--- src/rtl/switch_dev_if.sv ---
// Device-side endpoint of the switch port: queued 4-phase TX toward the port,
// 4-phase RX into a single holding register with a post-release guard window.
module switch_dev_if #(
  parameter int AW_DEV   = 2,
  parameter int DW       = 4,
  parameter int TX_AW    = 1,
  parameter int RX_GUARD = 2
) (
  input  logic              clk_i,
  input  logic              rst_i,
  input  logic [DW-1:0]     tx_dat_i,
  input  logic [AW_DEV-1:0] tx_adr_i,
  input  logic              tx_push_i,
  output logic              tx_ready_o,
  output logic              tx_done_o,
  output logic [DW-1:0]     sw_dat_o,
  output logic [AW_DEV-1:0] sw_adr_o,
  output logic              validtx_o,
  input  logic              acktx_i,
  input  logic [DW-1:0]     sw_dat_i,
  input  logic              validrx_i,
  output logic              ackrx_o,
  output logic [DW-1:0]     rx_dat_o,
  output logic              rx_valid_o,
  input  logic              rx_pop_i
);
  localparam int DEPTH = 1 << TX_AW;
  localparam int EW    = AW_DEV + DW;
  localparam int CW    = $clog2(RX_GUARD + 1);

  typedef enum logic [1:0] {T_IDLE, T_REQ, T_REL} tx_st_t;
  typedef enum logic [1:0] {R_IDLE, R_ACK, R_GRD} rx_st_t;

  // TX queue
  logic [EW-1:0]  mem_q [DEPTH];
  logic [TX_AW:0] wptr_q, wptr_d, rptr_q, rptr_d;
  logic           full, empty, push_ok, pop;
  logic           tx_ready_q, tx_ready_d;

  assign full    = (wptr_q[TX_AW] != rptr_q[TX_AW]) &&
                   (wptr_q[TX_AW-1:0] == rptr_q[TX_AW-1:0]);
  assign empty   = (wptr_q == rptr_q);
  assign push_ok = tx_push_i & ~full;

  always_comb begin
    wptr_d     = wptr_q + (TX_AW+1)'(push_ok);
    rptr_d     = rptr_q + (TX_AW+1)'(pop);
    tx_ready_d = ~((wptr_d[TX_AW] != rptr_d[TX_AW]) &&
                   (wptr_d[TX_AW-1:0] == rptr_d[TX_AW-1:0]));
  end

  // Storage needs no reset: only entries between the pointers are ever read.
  always_ff @(posedge clk_i)
    if (push_ok) mem_q[wptr_q[TX_AW-1:0]] <= {tx_adr_i, tx_dat_i};

  // TX FSM
  tx_st_t            tx_st_q, tx_st_d;
  logic              validtx_q, validtx_d, tx_done_q, tx_done_d;
  logic [AW_DEV-1:0] sw_adr_q, sw_adr_d;
  logic [DW-1:0]     sw_dat_q, sw_dat_d;

  always_comb begin
    tx_st_d   = tx_st_q;
    validtx_d = validtx_q;
    tx_done_d = 1'b0;
    sw_adr_d  = sw_adr_q;
    sw_dat_d  = sw_dat_q;
    pop       = 1'b0;
    case (tx_st_q)
      T_IDLE: if (!empty) begin
        pop                  = 1'b1;
        {sw_adr_d, sw_dat_d} = mem_q[rptr_q[TX_AW-1:0]];
        validtx_d            = 1'b1;
        tx_st_d              = T_REQ;
      end
      T_REQ: if (acktx_i) begin
        validtx_d = 1'b0;
        tx_st_d   = T_REL;
      end
      T_REL: if (!acktx_i) begin
        tx_done_d = 1'b1;
        tx_st_d   = T_IDLE;
      end
      default: tx_st_d = T_IDLE;
    endcase
  end

  // RX FSM
  rx_st_t        rx_st_q, rx_st_d;
  logic          ackrx_q, ackrx_d, rx_valid_q, rx_valid_d;
  logic [DW-1:0] rx_dat_q, rx_dat_d;
  logic [CW-1:0] grd_q, grd_d;

  always_comb begin
    rx_st_d    = rx_st_q;
    ackrx_d    = ackrx_q;
    rx_dat_d   = rx_dat_q;
    rx_valid_d = rx_valid_q;
    grd_d      = grd_q;
    if (rx_pop_i && rx_valid_q) rx_valid_d = 1'b0;
    case (rx_st_q)
      // Capture gates on the registered full flag, so a same-cycle pop cannot enable it.
      R_IDLE: if (validrx_i && !rx_valid_q) begin
        rx_dat_d   = sw_dat_i;
        rx_valid_d = 1'b1;
        ackrx_d    = 1'b1;
        rx_st_d    = R_ACK;
      end
      R_ACK: if (!validrx_i) begin
        ackrx_d = 1'b0;
        grd_d   = CW'(RX_GUARD);
        rx_st_d = R_GRD;
      end
      R_GRD: begin
        grd_d = (grd_q == '0) ? '0 : grd_q - CW'(1);
        if (grd_q <= CW'(1)) rx_st_d = R_IDLE;
      end
      default: rx_st_d = R_IDLE;
    endcase
  end

  always_ff @(posedge clk_i or posedge rst_i) begin
    if (rst_i) begin
      wptr_q     <= '0;
      rptr_q     <= '0;
      tx_ready_q <= 1'b1;
      tx_st_q    <= T_IDLE;
      validtx_q  <= 1'b0;
      tx_done_q  <= 1'b0;
      sw_adr_q   <= '0;
      sw_dat_q   <= '0;
      rx_st_q    <= R_IDLE;
      ackrx_q    <= 1'b0;
      rx_dat_q   <= '0;
      rx_valid_q <= 1'b0;
      grd_q      <= '0;
    end else begin
      wptr_q     <= wptr_d;
      rptr_q     <= rptr_d;
      tx_ready_q <= tx_ready_d;
      tx_st_q    <= tx_st_d;
      validtx_q  <= validtx_d;
      tx_done_q  <= tx_done_d;
      sw_adr_q   <= sw_adr_d;
      sw_dat_q   <= sw_dat_d;
      rx_st_q    <= rx_st_d;
      ackrx_q    <= ackrx_d;
      rx_dat_q   <= rx_dat_d;
      rx_valid_q <= rx_valid_d;
      grd_q      <= grd_d;
    end
  end

  assign tx_ready_o = tx_ready_q;
  assign tx_done_o  = tx_done_q;
  assign validtx_o  = validtx_q;
  assign sw_adr_o   = sw_adr_q;
  assign sw_dat_o   = sw_dat_q;
  assign ackrx_o    = ackrx_q;
  assign rx_dat_o   = rx_dat_q;
  assign rx_valid_o = rx_valid_q;
endmodule

--- config.mk ---
export PLATFORM = asap7
export DESIGN_NAME = switch_dev_if
export DESIGN_NICKNAME = d
export VERILOG_FILES = /design/src/rtl/switch_dev_if.sv
export SDC_FILE = /design/constraint.sdc
export NUM_CORES = 1
export LEC_CHECK = 0
export ABC_AREA = 1
export BUFFER_PORTS_ARGS = -buffer_cell BUFx2_ASAP7_75t_R
export CAP_MARGIN = 20
export CORE_AREA = 1.2 1.2 7.8 8
export CORNER = WC
export DETAILED_ROUTE_END_ITERATION = 10
export DIE_AREA = 0 0 9 9.2
export PLACE_DENSITY = 0.9
export RECOVER_POWER = 25
export SYNTH_ARGS = -nofsm -noshare
export SYNTH_HDL_FRONTEND = slang
export SYNTH_SLANG_ARGS = --single-unit
export TNS_END_PERCENT = 30
--- constraint.sdc ---
# times in ps, capacitances in fF
create_clock -name clk_i -period 710 [get_ports clk_i]
set_clock_uncertainty 10 [all_clocks]
set_input_delay 0 -clock clk_i [delete_from_list [all_inputs] [get_ports clk_i]]
set_output_delay 0 -clock clk_i [all_outputs]
set_load 3 [all_outputs]
# Yosys cells after proc, flatten, opt, wreduce, memory -nomap -nowiden
# Memory sizes are Yosys's and may differ from the RTL's. A register that Yosys moved wholly into a read port is not among the register bits.
# Cells that the tools add are included.
[word_totals]
mem_count = 1
ram_bits = 12
output_inout_bits = 15
input_bits = 16
wordCells = 78
register_bits = 19
[classes]
n_mux = 25
eq_ne = 15
order_cmp = 1
reduce_logical = 18
add_sub_neg = 3
n_bitwise = 4
[mem_list]
columns = ["memory", "words", "width", "read_ports", "rd_ports_with_merged_regs", "write_ports", "line", "text"]
rows = [
  ["mem_q", 2, 6, 1, 1, 1, "35", "logic [EW-1:0] mem_q [DEPTH];"],
]
[op_table]
columns = ["op", "n"]
rows = [
  ["$mux 2", 7],
  ["$mux 1", 13],
  ["$ne 2x2->1 const B", 6],
  ["$pmux 2 s3", 2],
  ["$reduce_and 3->1", 4],
  ["$logic_not 2->1", 3],
  ["$reduce_and 2->1", 3],
  ["$reduce_bool 2->1", 3],
  ["$add 2x1->2", 2],
  ["$eq 2x1->1 const B", 2],
  ["$eq 2x2->1 const B", 2],
  ["$logic_and 1x1->1", 4],
  ["$pmux 1 s2", 2],
  ["$pmux 2 s2", 1],
  ["$not 1->1", 3],
  ["$eq 1x1->1", 2],
  ["$eq 2x2->1", 1],
  ["$le 2x1->1 const B", 1],
  ["$ne 1x1->1", 2],
  ["$sub 2x1->2 const B", 1],
  ["$and 1x1->1", 1],
  ["$logic_not 1->1", 1],
]

# Longest topological paths before layout
[logic_depth]
word_depth = 8
ltp_mapped = 7
depth_no_buf = 7

# Least setup slack after synthesis
# OpenSTA, ideal clock, no wires.
[synth_timing]
path_type = "reg-to-reg"
startpoint = "register rptr_q[0]"
endpoint = "register sw_adr_q[1] (netlist: sw_adr_o[1])"
path_stages_with_launch = 7
n_path_buf = 1
synth_period_minus_slack_ps = 405.6
slack_ps = 304.4
required_time_ps = 661.6
t_arrival_ps = 357.2
setup_time_ps = 38.4
path_cell_list = "DFFASRHQNx1 > BUFx12f > XNOR2x1 > AOI21x1 > NAND2x2 > OA22x2 > OAI21x1"
[synth_via]
elab_chain_len = 3
[synth_rtl]
columns = ["item", "line", "text"]
rows = [
  ["start: declaration", "36", "logic [TX_AW:0] wptr_q, wptr_d, rptr_q, rptr_d;"],
  ["start signal: assignment", "139", "rptr_q <= rptr_d;"],
  ["$eq 2x2->1", "42", "assign empty = (wptr_q == rptr_q);"],
  ["$not 1->1 (no source line)", "-", ""],
  ["$reduce_and 2->1 (no source line)", "-", ""],
  ["end signal: assignment", "144", "sw_adr_q <= sw_adr_d;"],
  ["end: declaration", "59", "logic [AW_DEV-1:0] sw_adr_q, sw_adr_d;"],
]
# Parallel ways exist; a longest one is shown, timed or not.
# A chain may end at the register's enable or synchronous reset.

# Worst setup path after layout
[layout_timing]
startpoint = "register rptr_q[0]"
endpoint = "register sw_dat_q[2] (netlist: sw_dat_o[2])"
[layout_via]
elab_chain_len = 3
[layout_rtl]
columns = ["item", "line", "text"]
rows = [
  ["$eq 2x2->1", "42", ""],
  ["$not 1->1 (no source line)", "-", ""],
  ["$reduce_and 2->1 (no source line)", "-", ""],
  ["end signal: assignment", "145", "sw_dat_q <= sw_dat_d;"],
  ["end: declaration", "60", "logic [DW-1:0] sw_dat_q, sw_dat_d;"],
]
# Parallel ways exist; a longest one is shown, timed or not.

==> out/metrics.cfg <==
[status]
outcome = complete, no violations

[power_and_ir_drop]
swShare_pct = 40.87
p_switching_mw = 0.1220
irDropWorstVdd_uv = 2051
power.leakage_nw = 305.3
p_seq_share_pct = 36.5
p_int_mw = 0.1762
power-per-cell-area_mw_per_mm2 = 8800
power_frac_comb_pct = 53.7
finalPower_mw = 0.2986
clock_power_share_pct = 9.7

[floorplan]
num_io_pins = 31
rows = 24
die_area_um2 = 82.80
core_um2 = 42.34
die_h_um = 9.200
start_util_pct = 59.26
die_w_um = 9

[critical_path]
critPathMaxFanout = 10
cp.arrival_ps = 512
end_kind = flop
cp.required_ps = 749
worstSetupStartpointType = flop
worstSetupPathType = flop to flop

[global_routing]
overflow = 0
track_usage_pct = 7.953
grt_pass1_wl_um = 830
grt_pass1_vias = 1796
grt_max_degree = 14

[clocking]
cts.sink_count = 37
cts_resized = 0
clockRootBuffer = BUFx2
clock_latency_ps = 81
cts_buffers = 5
tritoncts = built
cts_max_path_buffers = 2
htreeDepth = 2
clk_pin_slew_ps = 59

[final_layout]
antenna_cells = 0
mostFrequentLayoutCells = BUFx2 (91), INVx1 (31), DFFASRHQNx1 (25), TIEHIx1 (25), NAND2x1 (15)
drive_gt1_share_pct = 45.09
final_common_cell = BUFx2
syn_to_final_growth_pct = 35.21
utilization_pct = 80.13
finalNetCount = 290

[synth]
synthesis.area_um2 = 25.09
ys_seq_elements = 37
postSynthAreaPerCell_um2 = 0.1539
synth_cells = 163
yosys_warnings = 1
yosysSeqAreaShare_pct = 51.71
synth_cell_types = 29

[placement]
routabilityCongestion = 0.4806
portBuffers = 30
dp_hpwl_um = 296.5

[detailed_routing]
remaining_drc_errors = 0
firstDrtPassIters = 4
vias = 1849
via_per_inst = 5.724
ant_nets = 0
drt_iter0_markers = 21
post_drt_wl_per_cell_um = 1.557
totalWireLength_um = 503

[timing]
finalCritPeriodShare_pct = 66.72
maxSlewViolCount = 0
setup_tns_ps = 0
fin_crit_ps = 473.7
rsz0062_at_grt = no
maxSlewHeadroom_pct = 44.67
worst_pin_slew_ps = 177.1
fmax_mhz = 2111
setup_viol = 0
whs_ps = 7.601
hold_viol = 0

[run]
timing.max_cap.violations = 0

[worst_hold_path]
hp-class = input port to flop

==> synth_stat cells (all sizes together) <==
library cell	count	area, um^2
AND2	1	0.08748
AND3	2	0.1750
AND4	1	0.1021
AO21	9	0.7873
AO22	1	0.1312
AOI21	2	0.2333
AOI22	1	0.1458
BUF	6	0.8456
DFFASRHQN	25	9.477
DFFHQN	12	3.499
INV	31	1.356
NAND2	19	1.895
NAND3	2	0.4520
NOR2	9	0.7873
OA21	12	1.225
OA211	1	0.1166
OA22	6	0.8748
OAI21	13	1.516
OR2	1	0.08748
OR3	1	0.08748
TIEHI	1	0.04374
XNOR2	2	0.3353
XOR2	5	0.8311
==> layer usage <==
layer	vias up	global-route usage, %	wire length [um]
M2	1033	15.39	166
M5	0	2.209	18
M3	90	17.72	279
M4	24	2.989	38
M1	702	-	-
M6	0	0	0
M7	-	0	0
==> worst max-delay path, cell delays in order, from the launching register on <==
cell	delay, ps
DFFASRHQNx1	152
XNOR2x1	59
AOI21x1	93
NAND2x2	54
OA22x2	55
OAI21x1	17
==> metrics by stage <==
| step | cells | instance area (um^2) | worst slack (ps) |
|---|---|---|---|
| 3_3_place_gp | 260 | 28.96 | 264.5 |
| 6_report | 323 | 33.93 | 236.3 |
| 3_5_place_dp | 260 | 28.96 | 252.6 |
| 5_1_grt | 323 | 33.93 | 222.9 |
| 4_1_cts | 323 | 33.93 | 244.2 |
| 2_1_floorplan | 187 | 26.14 | 304.4 |
==> worst paths after layout <==
check | from | to | slack [ps] | depth (start not counted)
max in group asynchronous | rst_i | rptr_q[1] | 575 | 7
min reg2reg | mem_q[1][5] | sw_adr_o[1] | 60 | 1
max | rptr_q[0] | sw_dat_o[2] | 236 | 5
min | sw_dat_i[2] | rx_dat_o[2] | 8 | 5
max reg2reg | rptr_q[0] | sw_dat_o[2] | 236 | 5
min in group asynchronous | rst_i | tx_ready_o | 16 | 6
==> sequential cells by signal (all words and copies together), names as in the netlist <==
| name | flops |
|---|---|
| sw_dat_o | 4 |
| ackrx_o | 1 |
| rx_valid_o | 1 |
| wptr_q | 2 |
| tx_ready_o | 1 |
| grd_q | 2 |
| rx_st_q | 2 |
| mem_q | 12 |
| tx_done_o | 1 |
| sw_adr_o | 2 |
| rx_dat_o | 4 |
| tx_st_q | 2 |
| validtx_o | 1 |
| rptr_q | 2 |
==> power groups by stage <==
stage	clock (mW)	combinational (mW)	sequential [mW]
2_1_floorplan	0	0.134	0.105
3_3_place_gp	0	0.141	0.110
3_5_place_dp	0	0.143	0.110
4_1_cts	0.0290	0.157	0.109
5_1_grt	0.0306	0.168	0.111
6_report	0.0290	0.160	0.109
==> layout make-up <==
type	instances	area (um^2)
Clock inverter	2	0.3937
Multi-Input combinational cell	88	9.871
Fill cell	169	8.413
Tie cell	25	1.094
Inverter	31	1.356
Sequential cell	37	12.98
Tap cell	48	1.400
Timing Repair Buffer	86	6.269
Clock buffer	6	0.5686
==> cell families (layout without fill, tap and decap cells) <==
group / count (synthesis) / in the layout / share of synthesized area, %
AOI/OAI and AO/OA: 45 / 45 / 20.05
xor gates and xnor gates: 7 / 7 / 4.648
buffers and inverters: 37 / 125 / 8.774
DFF: 37 / 37 / 51.71
other: 1 / 25 / 0.1743
and+or+nand+nor: 36 / 36 / 14.64
==> timing repair <==
item | 4_1_cts | 5_1_grt
endpoints found under the setup margin | 0 | 0
hold endpoints to repair | 42 | 0
hold buffers | 55 | 0
setup buffers | 0 | 0
Note: power is estimated with default switching activity, not from simulation.
